File: config.mk
export PLATFORM = ihp-sg13g2
export DESIGN_NAME = btn_event_ctrl
export DESIGN_NICKNAME = d
export VERILOG_FILES = /design/src/rtl/calc_pkg.sv /design/src/rtl/btn_debounce.sv /design/src/rtl/btn_event_ctrl.sv
export SDC_FILE = /design/constraint.sdc
export NUM_CORES = 1
export LEC_CHECK = 0
export ABC_AREA = 1
export BUFFER_PORTS_ARGS = -buffer_cell sg13g2_buf_4
export CORE_MARGIN = 20
export CORE_UTILIZATION = 60
export CTS_CLUSTER_DIAMETER = 40
export CTS_CLUSTER_SIZE = 6
export DETAILED_ROUTE_END_ITERATION = 8
export PLACE_DENSITY = 0.82
export SYNTH_ARGS = -nofsm -noshare
export SYNTH_HDL_FRONTEND = slang
export SYNTH_SLANG_ARGS = --single-unit
File: constraint.sdc
create_clock -name clk -period 1.8 [get_ports clk]
set_clock_uncertainty 0.05 [all_clocks]
set_input_delay 0.36 -clock clk [delete_from_list [all_inputs] [get_ports clk]]
set_output_delay 0.36 -clock clk [all_outputs]
set_load 0.01 [all_outputs]
File: src/rtl/calc_pkg.sv
// Shared constants for the calculator button front end: button codes and debounce default.
// Also holds the fixed-priority pick used to drain pending button events.
package calc_pkg;
  localparam logic [1:0] BTN_EQ  = 2'd0;
  localparam logic [1:0] BTN_MUL = 2'd1;
  localparam logic [1:0] BTN_SUB = 2'd2;
  localparam logic [1:0] BTN_ADD = 2'd3;
  localparam int         DEBOUNCE_CYCLES_DEF = 20000;
  localparam int         NUM_BTN = 4;

  // Lowest set bit wins; an all-zero vector yields BTN_ADD and must be gated by the caller.
  function automatic logic [1:0] lowest_btn(input logic [NUM_BTN-1:0] v);
    if (v[0])      return BTN_EQ;
    else if (v[1]) return BTN_MUL;
    else if (v[2]) return BTN_SUB;
    else           return BTN_ADD;
  endfunction
endpackage

File: src/rtl/btn_debounce.sv
// One button: two-flop synchronizer, 16-bit stability counter and debounced level register.
// Level toggles one edge after DEBOUNCE_CYCLES consecutive mismatching synchronized samples.
module btn_debounce import calc_pkg::*; #(
  parameter int DEBOUNCE_CYCLES = DEBOUNCE_CYCLES_DEF
) (
  input  logic clk,
  input  logic reset_n,
  input  logic i_raw,
  output logic o_level
);
  localparam logic [15:0] CNT_LAST = 16'(DEBOUNCE_CYCLES - 1);

  logic [1:0]  r_sync;
  logic [15:0] r_cnt;
  logic        r_level;
  logic        w_mismatch;
  logic        w_expire;

  assign w_mismatch = r_sync[1] ^ r_level;
  assign w_expire   = w_mismatch && (r_cnt == CNT_LAST);

  always_ff @(posedge clk or negedge reset_n) begin
    if (!reset_n) begin
      r_sync  <= 2'b00;
      r_cnt   <= '0;
      r_level <= 1'b0;
    end else begin
      r_sync <= {r_sync[0], i_raw};
      if (!w_mismatch || w_expire) r_cnt <= '0;
      else                         r_cnt <= r_cnt + 16'd1;
      if (w_expire) r_level <= ~r_level;
    end
  end

  assign o_level = r_level;
endmodule

File: src/rtl/btn_event_ctrl.sv
// Button event controller: four debouncers, press-edge pending bits, lowest-index-first event FIFO.
// Event visible DEBOUNCE_CYCLES+4 edges after a stable press; full FIFO without pop drops it and sets overflow.
module btn_event_ctrl import calc_pkg::*; #(
  parameter int DEBOUNCE_CYCLES = DEBOUNCE_CYCLES_DEF,
  parameter int FIFO_DEPTH      = 4
) (
  input  logic                         clk,
  input  logic                         reset_n,
  input  logic [NUM_BTN-1:0]           btn_raw,
  input  logic                         evt_pop,
  input  logic                         ovf_clr,
  output logic                         evt_valid,
  output logic [1:0]                   evt_code,
  output logic [$clog2(FIFO_DEPTH):0]  evt_count,
  output logic                         overflow,
  output logic [NUM_BTN-1:0]           btn_level
);
  localparam int            AW       = $clog2(FIFO_DEPTH);
  localparam int            CW       = AW + 1;
  localparam logic [CW-1:0] FULL_CNT = CW'(FIFO_DEPTH);

  logic [NUM_BTN-1:0] w_level;
  logic [NUM_BTN-1:0] r_level_q;
  logic [NUM_BTN-1:0] r_pending;
  logic [NUM_BTN-1:0] w_rise;
  logic [NUM_BTN-1:0] w_pend_clr;
  logic [1:0]         r_mem [FIFO_DEPTH];
  logic [AW-1:0]      r_wr_ptr;
  logic [AW-1:0]      r_rd_ptr;
  logic [CW-1:0]      r_count;
  logic               r_ovf;
  logic               w_push_req;
  logic               w_full;
  logic               w_pop;
  logic               w_push;
  logic               w_drop;
  logic [1:0]         w_push_code;

  for (genvar g = 0; g < NUM_BTN; g++) begin : g_btn
    btn_debounce #(.DEBOUNCE_CYCLES(DEBOUNCE_CYCLES)) u_db (
      .clk     (clk),
      .reset_n (reset_n),
      .i_raw   (btn_raw[g]),
      .o_level (w_level[g])
    );
  end

  // The head pending bit is retired every cycle, whether it lands in the FIFO or is dropped.
  assign w_rise      = w_level & ~r_level_q;
  assign w_push_req  = |r_pending;
  assign w_push_code = lowest_btn(r_pending);
  assign w_pend_clr  = w_push_req ? (NUM_BTN'(1) << w_push_code) : '0;
  assign w_full      = (r_count == FULL_CNT);
  assign w_pop       = evt_pop && (r_count != '0);
  assign w_push      = w_push_req && (!w_full || w_pop);
  assign w_drop      = w_push_req && w_full && !w_pop;

  always_ff @(posedge clk or negedge reset_n) begin
    if (!reset_n) begin
      r_level_q <= '0;
      r_pending <= '0;
      r_wr_ptr  <= '0;
      r_rd_ptr  <= '0;
      r_count   <= '0;
      r_ovf     <= 1'b0;
    end else begin
      r_level_q <= w_level;
      r_pending <= (r_pending & ~w_pend_clr) | w_rise;
      if (w_push) r_wr_ptr <= r_wr_ptr + AW'(1);
      if (w_pop)  r_rd_ptr <= r_rd_ptr + AW'(1);
      r_count <= r_count + CW'(w_push) - CW'(w_pop);
      if (w_drop)       r_ovf <= 1'b1;
      else if (ovf_clr) r_ovf <= 1'b0;
    end
  end

  always_ff @(posedge clk) begin
    if (w_push) r_mem[r_wr_ptr] <= w_push_code;
  end

  assign evt_valid = (r_count != '0);
  assign evt_code  = evt_valid ? r_mem[r_rd_ptr] : 2'd0;
  assign evt_count = r_count;
  assign overflow  = r_ovf;
  assign btn_level = w_level;
endmodule

==> flow_summary.toml, run 1 <==
[layout]
num_antenna_cells = 0
drive_above_1_share_pct = 12.99
multi_input_area_sq_um = 2700
area_delta_synth_final_pct = 11.01
final_area_sq_um = 8947
finalNonFillerCells = 539
seqCellArea_sq_um = 4899
final_util_pct = 70.55
nFillCells = 567
nets = 537

[timing]
fmax_mhz = 668.1
setup_ws_ns = 0.3032
final-max-slew-violation-count = 0
min_period_ns = 1.497
finalSetupTns_ns = 0
drv_fanout = 1
worstMarginPinSlew_ns = 0.2805
period_share_pct = 83.16
setup_violations = 0
rsz0062_at_grt = "false"
finalHoldViolCount = 0
hold-worst-slack_ns = 0.05590
slew_headroom_pct = 88.81

[power]
pwr-share-clk_pct = 25.8
vdd_drop_max_v = 0.008488
total_power_mw = 4.728
seqPwrFrac_pct = 66.7
p_switching_uw = 769.6
p_sw_share_pct = 16.28
power_frac_comb_pct = 7.5
pwr_density_cell_nw_per_um2 = 528.5
p_int_mw = 3.958
p_leak_nw = 284.1

[drt]
routed_wirelength_um = 10500
antenna_left = 0
wire_per_inst_um = 19.49
dr.first_iter.drc_count = 110
vias_per_cell = 5.839
wl_metal2_um = 5830
dr_wl_metal3_um = 4497
dr.max_layer_used = "Metal5"
num_vias = 3147
drt-pass1-iter-count = 4
wl_metal4_um = 160
drc = 0

[global_routing]
track_usage_pct = 6.389
antenna_found_initial = 0
grt_pass1_wl_um = 18280
grt_pass1_vias = 3287
grt_max_degree = 17
overflow = 0

[clock_network]
post-cts-setup-buffers = 0
path_clk_slew_ns = 0.04
postCtsHoldBufs = 0
clock-root-buffer = "buf_4"
cts_max_level = 4
clkSinkCount = 100
cts_buffer_depth = 2
cts_resized = 0
cts_tree = "done"
cts_buffers = 17
clk_latency_ns = 0.34

[worst_hold_path]
worst_hold_path_type = "input pin to register"
holdCritStartpoint = "btn_raw[3]"
hold_depth = 1

[die]
die_w_um = 155.9
core-area_sq_um = 12680
start_util_pct = 63.56
pin_count = 19
taps = 0
die_area_sq_um = 24300
rows = 29
die_h_um = 155.9

[setup_path]
crit_type = "register to primary output"
critPathLaunch = "r_rd_ptr[0]$_DFFE_PN0P_"
cp_max_fo = 6
crit_path_start_kind = "register"
cp.required_ns = 1.39
r2r_cells = 9
endpoint_kind = "primary output"
reg2reg_from = "g_btn[0].u_db.r_cnt[2]$_DFF_PN0_"
worstPathArrival_ns = 1.09

[placement]
dp_cells = 510
portBuffers = 18
pre_cts_ws_ns = 0.3092
gp_congestion = 0.4717
postPlaceCellArea_sq_um = 8490
hpwl_um = 8057

[synth]
synth.distinct_cells = 26
ys_seq_area_share_pct = 60.78
yosys.area.top_type = "dfrbpq_1"
synth-seq-cells = 100
synth_cells = 469
synthDominantCellAreaShare_pct = 60.78
synth_area_sq_um = 8060
yosysWarningCount = 1
synthTopCellsByArea = "dfrbpq_1 (61%), nor2_1 (6.8%), nor3_1 (5.9%), inv_1 (4.9%), nand2_1 (2.8%)"
syn-mean-instance-area_sq_um = 17.18

[run_status]
violations = "fanout limit"
run_status = "complete, but fails checks"

[job]
maxCapViolCount = 0
[synthesized netlist by cell type, drive strengths merged]
cell,instances
a21oi,19
and2,3
and3,4
buf,6
dfrbpq,100
inv,73
nand2,46
nand2b,5
nand3,11
nand3b,1
nand4,5
nor2,78
nor2b,13
nor3,55
nor4,10
o21ai,22
or3,1
tiehi,1
xnor2,11
xor2,5
[placed cells by master, fill, tap and decap left out, types with 4 or more instances in the layout]
master    Yosys  routed
nor4_2        5       5
nor4_1        5       5
buf_1         6      21
xor2_1        5       5
nand2b_1      5       5
buf_4         0      19
a21oi_1      19      19
o21ai_1      22      22
tiehi         1       8
and3_1        4       4
dfrbpq_1    100     100
nand3_1      11      11
buf_8         0      16
nor2b_1       6       6
xnor2_1      11      11
nand4_1       5       5
nor2_1       75      75
nand2_1      31      31
nor3_1       52      52
nand2_2      15      15
inv_1        72      84
nor2b_2       7       7
[routing by layer]
| layer | track usage [%] | vias up |
|---|---|---|
| Metal1 | - | 1705 |
| Metal2 | 16.14 | 1407 |
| Metal3 | 10.12 | 33 |
| Metal4 | 0 | 2 |
| Metal5 | 0 | - |
[power groups by stage]
stage	combinational [mW]	clock (mW)	sequential, mW
2_1_floorplan	0.176	0	3.18
3_3_place_gp	0.339	0	3.18
3_5_place_dp	0.355	0	3.18
4_1_cts	0.358	1.25	3.15
5_1_grt	0.392	1.34	3.16
6_report	0.353	1.22	3.15
[registers in the layout (all words and copies together) (netlist names), 2 cells and up]
name	count
g_btn.u_db.r_cnt	64
r_mem	8
r_rd_ptr	2
g_btn.u_db.o_level	4
r_level_q	4
r_pending	4
g_btn.u_db.r_sync	8
evt_count	3
r_wr_ptr	2
[layout make-up]
class	count	share of cell area (%)
multi-input combinational	289	30.18
timing repair buffer	40	4.725
clock buffer	17	4.380
clock inverter	12	0.7301
sequential	100	54.76
tie	8	0.6490
inverter	73	4.583
[logic make-up (layout without fill, tap and decap cells)]
group / after synthesis / count (layout) / share of synthesized area (%)
other: 1 / 8 / 0.09005
xor gates and xnor gates: 16 / 16 / 2.882
DFF: 100 / 100 / 60.78
and+or+nand+nor: 232 / 232 / 26.00
buffers and inverters: 79 / 142 / 5.628
AOI/OAI and AO/OA: 41 / 41 / 4.615
[worst paths after layout]
kind                                                     endpoint  slack, ns
worst max-delay path                                  evt_code[1]       0.30
worst min-delay path            g_btn[3].u_db.r_sync[0]$_DFF_PN0_       0.06
worst max register to register  g_btn[0].u_db.r_cnt[15]$_DFF_PN0_       0.31
worst min register to register  g_btn[2].u_db.r_sync[1]$_DFF_PN0_       0.14
max in group asynchronous       g_btn[2].u_db.o_level$_DFFE_PN0P_       1.01
min in group asynchronous        g_btn[1].u_db.r_cnt[3]$_DFF_PN0_       0.31
[critical path, stage by stage, from the launching register on]
cell,delay [ns]
dfrbpq_1,0.23
inv_1,0.12
nand2b_1,0.08
nand3_1,0.10
a21oi_1,0.11
buf_4,0.11
(Power assumes the default switching activity.)
==> inputs of run 2 (changes only) <==
ABC_AREA = 0   (was 1)
PLACE_DENSITY = 0.81   (was 0.82)
clock period = 1.48 ns   (was 1.8 ns; I/O delays follow)
==> flow_summary.toml, run 2 <==
[run_status]
run_status = "complete, but fails checks"
violations = "fanout limit"

[clock_network]
cts_buffer_depth = 2
cts_buffers = 17
clkSinkCount = 100
clock-root-buffer = "buf_4"
clk_latency_ns = 0.34
cts_tree = "done"
cts_max_level = 4
cts_resized = 0
path_clk_slew_ns = 0.04

[setup_path]
cp.required_ns = 1.13
critPathLaunch = "r_rd_ptr[0]$_DFFE_PN0P_"
critical_path_buf_inv_count = 1
reg2reg_from = "g_btn[0].u_db.r_cnt[6]$_DFF_PN0_"
endpoint_kind = "primary output"
crit_family = "flip-flops"
crit_type = "register to primary output"
worstPathArrival_ns = 1.02
crit_path_start_kind = "register"
cp_max_fo = 4
cpPeakStageDelay_ns = 0.26
crit_path_cell_trace = "mux4_1 -> and2_1 -> buf_4"
slowest_stage = "dfrbpq_1"

[synth]
yosys.area.top_type = "dfrbpq_1"
synth_cells = 457
synthTopCellsByArea = "dfrbpq_1 (56%), xor2_1 (5.9%), nor2_1 (5.7%), xnor2_1 (5.3%), nand4_1 (3.5%)"
ys_seq_area_share_pct = 55.54
synth-seq-cells = 100
synth_top_flop_cell = "dfrbpq_1"
yosysWarningCount = 1
synthDominantCellAreaShare_pct = 55.54
synth_common_cells = "dfrbpq_1 (100), nor2_1 (69), xor2_1 (36)"
syn-mean-instance-area_sq_um = 19.30
synth.distinct_cells = 32
synth.most_common_cell = "dfrbpq_1"
synth_area_sq_um = 8820

[placement]
portBuffers = 18
gp_congestion = 0.4750
hpwl_um = 8462
pre_cts_ws_ns = 0.1878

[die]
core-area_sq_um = 14170
pin_count = 19
start_util_pct = 62.22
die_w_um = 161.2
rows = 31
taps = 0
die_h_um = 161.2
die_area_sq_um = 26000

[timing]
worstMarginPinSlew_ns = 0.3659
fmax_mhz = 730.7
finalHoldViolCount = 0
slew_headroom_pct = 85.41
min_period_ns = 1.369
drv_fanout = 1
rsz0062_at_grt = "false"
period_share_pct = 92.47
finalSetupTns_ns = 0
setup_violations = 0
final-max-slew-violation-count = 0
setup_ws_ns = 0.1114

[drt]
antenna_left = 0
wire_per_inst_um = 22.66
dr_wl_metal3_um = 4893
drc = 0
wl_metal2_um = 6406
drt-pass1-iter-count = 4
vias_per_cell = 6.395
dr.first_iter.drc_count = 194
num_vias = 3268
wl_metal4_um = 279
routed_wirelength_um = 11580

[global_routing]
grt_max_degree = 17
grt_pass1_vias = 3245
grt_pass1_wl_um = 19400
overflow = 0
track_usage_pct = 6.365
antenna_found_initial = 0

[worst_hold_path]
holdCritStartpoint = "ovf_clr"
worst_hold_path_type = "input pin to register"

[layout]
final_common_cell = "dfrbpq_1"
largest_reg_flops = 64
area_delta_synth_final_pct = 6.398
biggestRegsByFlops = "g_btn.u_db.r_cnt (64), g_btn.u_db.r_sync (8), r_mem (8)"
num_antenna_cells = 0
final_cell_mix = "dfrbpq_1 (100), nor2_1 (69), xor2_1 (36), buf_1 (34), xnor2_1 (32)"
drive_above_1_share_pct = 7.436
nets = 509
regMostFlops = "g_btn.u_db.r_cnt"

[power]
vdd_drop_max_v = 0.007999
total_power_mw = 5.459
p_leak_nw = 349.8
pwr_density_cell_nw_per_um2 = 581.7

[job]
maxCapViolCount = 0
run 2: cell count changes in the layout (fill, tap and decap cells not counted), sizes merged, moves of 9 or more:
cell,previous run,this run
nand2,46,18
xor2,5,36
a21oi,19,6
buf,57,70
nor2,78,69
nand3,11,28
xnor2,11,32
nand4,5,28
mux2,0,14
and2,3,12
nor2b,13,4
o21ai,22,9
inv,85,27
nor3,55,6
run 2: metrics by stage:
stage	std cells	utilization [%]	instance area [sq um]	hold WS (ns)
floorplan	464	-	8871	0.1336
global placement	477	62.47	8854	0.1353
detailed placement	477	62.47	8854	0.1342
CTS	510	66.15	9377	0.04765
global route	511	66.21	9384	0.03427
finish	511	66.21	9384	0.05877
run 2: kinds of logic after synthesis:
family,after synthesis,share of synthesized area (%)
compound gates,17,1.872
other cells,1,0.08229
xor+xnor,68,11.19
mux,16,3.744
simple gates,201,20.67
flops,100,55.54
buf+inv,54,6.892
run 2: repair_timing:
action,CTS,global route
setup buffers,0,1
hold buffers,4,0
setup endpoints to repair,0,8
hold endpoints to repair,4,0
run 2: final timing paths:
check / to / slack, ns / cells past startpoint
setup / recovery: evt_code[1] / 0.11 / 3
hold / removal: overflow$_DFFE_PN0P_ / 0.06 / 2
setup reg to reg: g_btn[0].u_db.r_cnt[1]$_DFF_PN0_ / 0.16 / 5
hold reg to reg: g_btn[1].u_db.r_sync[1]$_DFF_PN0_ / 0.14 / 0
max in group asynchronous: r_level_q[1]$_DFF_PN0_ / 0.80 / 3
min in group asynchronous: g_btn[3].u_db.r_cnt[0]$_DFF_PN0_ / 0.11 / 1
run 2: final cells by class:
class	instances	area [sq um]
clock inverters	12	65.32
flip-flops and latches	100	4899
fillers	651	4790
inverters	15	81.65
tie cells	8	58.06
clock buffers	17	391.9
repair buffers	57	582.4
multi-input cells	302	3306
run 2: where the power goes:
group          switching, mW  internal, mW
combinational         0.0763         0.112
clock                  0.658         0.840
sequential            0.0526          3.72
run 2: per-layer routing:
metal	GRT usage [%]	part of all wire, %	vias up
Metal4	0	2.4	0
Metal5	0	0	-
Metal1	-	-	1711
Metal2	17.27	55	1488
Metal3	9.177	42	69
==> inputs of run 3 (changes only) <==
CORE_UTILIZATION = 30   (was 60)
PLACE_DENSITY = 0.47   (was 0.81)
SLEW_MARGIN = 25   (was unset)
clock period = 1.2 ns   (was 1.48 ns; I/O delays follow)
==> flow_summary.toml, run 3 (synthesized netlist as in run 2, its figures left out) <==
[setup_path]
critPathLaunch = "r_rd_ptr[0]$_DFFE_PN0P_"
cpPeakStageDelay_ns = 0.23
r2r_cells = 5
r2r_slack_ns = 0.07
crit_type = "register to primary output"
worstPathArrival_ns = 0.89
endpoint_kind = "primary output"
cp_max_fo = 3
slowest_stage = "mux4_1"
r2r-end = "g_btn[2].u_db.r_cnt[12]$_DFF_PN0_"
reg2reg_from = "g_btn[2].u_db.r_cnt[7]$_DFF_PN0_"
crit_path_start_kind = "register"
cp.required_ns = 0.91
crit_path_cell_trace = "mux4_1 -> and2_1 -> buf_4"
cp-endpoint = "evt_code[1]"
cp_num_cells = 3
crit_family = "multiplexers"
critical_path_buf_inv_count = 1

[layout]
seqCellArea_sq_um = 4904
multi_input_area_sq_um = 3328
final_cell_mix = "dfrbpq_1 (97), nor2_1 (69), buf_1 (43), xor2_1 (36), xnor2_1 (32)"
biggestRegsByFlops = "g_btn.u_db.r_cnt (64), g_btn.u_db.r_sync (8), r_mem (8)"
final_area_sq_um = 10010
final_common_cell = "dfrbpq_1"
drive_above_1_share_pct = 11.01
largest_reg_flops = 64
nets = 534
nFillCells = 1778
num_antenna_cells = 0
area_delta_synth_final_pct = 13.49
regMostFlops = "g_btn.u_db.r_cnt"

[global_routing]
antenna_found_initial = 0
grt_pass1_wl_um = 19660
overflow = 0
grt_pass1_vias = 3397
track_usage_pct = 3.810
grt_max_degree = 17

[clock_network]
cts_tree = "done"
cts_buffer_depth = 2
clkSinkCount = 100
cts_buffers = 17
cts_max_level = 4
path_clk_slew_ns = 0.03
clk_latency_ns = 0.30
clock-root-buffer = "buf_8"

[die]
die_area_sq_um = 44720
pin_count = 19
die_h_um = 211.5
taps = 0
start_util_pct = 31.03
core-area_sq_um = 28420
die_w_um = 211.5
rows = 44

[power]
pwr_density_cell_nw_per_um2 = 792.5
vdd_drop_max_v = 0.01305
p_leak_nw = 1207

[placement]
portBuffers = 18
postPlaceCellArea_sq_um = 9028
pre_cts_ws_ns = 0.01959
hpwl_um = 8653
gp_congestion = 0.4666

[timing]
finalHoldViolCount = 0
rsz0062_at_grt = "true"
fmax_mhz = 845.0
period_share_pct = 98.62
drv_fanout = 1
setup_ws_ns = 0.01650
slew_headroom_pct = 89.48
setup_violations = 0
worstMarginPinSlew_ns = 0.2638
final-max-slew-violation-count = 0
min_period_ns = 1.183

[drt]
vias_per_cell = 6.002
wire_per_inst_um = 22.00
drt-pass1-iter-count = 4
routed_wirelength_um = 11790
antenna_left = 0
num_vias = 3217
drc = 0
dr.first_iter.drc_count = 111

[worst_hold_path]
holdCritStartpoint = "ovf_clr"
worst_hold_path_type = "input pin to register"

[run_status]
run_status = "complete, but fails checks"
violations = "fanout limit"

[job]
maxCapViolCount = 0
==> run 3: stage by stage <==
stage | hold slack (ns) | power, mW | instances | utilization, % | setup TNS [ns]
after global routing | 0.01970 | 8.173 | 536 | 35.22 | -0.09361
after detailed placement | 0.1342 | 4.938 | 496 | 31.77 | 0
final | 0.04851 | 7.933 | 536 | 35.22 | 0
after global placement | 0.1359 | 4.934 | 496 | 31.77 | 0
after floorplan | 0.1336 | 4.871 | 464 | - | 0
after CTS | 0.02759 | 8.007 | 532 | 34.95 | -0.03426
==> run 3: area by class of cell <==
cell class / count / area share [%]
multi-input combinational: 302 / 33.24
clock buffer: 17 / 7.486
clock inverter: 12 / 0.6525
sequential: 100 / 48.99
timing repair buffer: 82 / 8.229
inverter: 15 / 0.8157
tie: 8 / 0.5800
==> run 3: per-layer routing <==
metal	routed length [um]	up-vias	global-route usage (%)
Metal1	-	1758	-
Metal2	6100	1442	8.718
Metal3	5626	17	6.716
Metal4	67	0	0
Metal5	0	-	0
==> run 3: worst reg2reg max path: stages, from the launching register on <==
cell and delay (ns):
dfrbpq_1 0.21, nor4_1 0.17, nand4_1 0.19, o21ai_1 0.15
buf_1 0.17, nor2_1 0.07
==> run 3: how the worst min path moves through the flow <==
stage,to,slack (ns),cells after the start
after floorplan,g_btn[0].u_db.r_sync[1]$_DFF_PN0_,0.13,0
after global placement,g_btn[1].u_db.r_sync[1]$_DFF_PN0_,0.14,0
after detailed placement,g_btn[1].u_db.r_sync[1]$_DFF_PN0_,0.13,0
after CTS,overflow$_DFFE_PN0P_,0.03,2
after global routing,overflow$_DFFE_PN0P_,0.02,2
final,overflow$_DFFE_PN0P_,0.05,2
==> run 3: power by group <==
group,internal (mW),switching [mW],total (mW)
Sequential,4.60,0.0566,4.66
Clock,2.02,0.989,3.01
Combinational,0.156,0.106,0.262
==> run 3: what timing repair did <==
action                                 CTS  global route
setup endpoints to repair                2            32
pin swaps                                1             6
resized for setup                        1            12
endpoints found under the hold margin    4             0
setup buffers                            3             4
hold buffers                             4             0
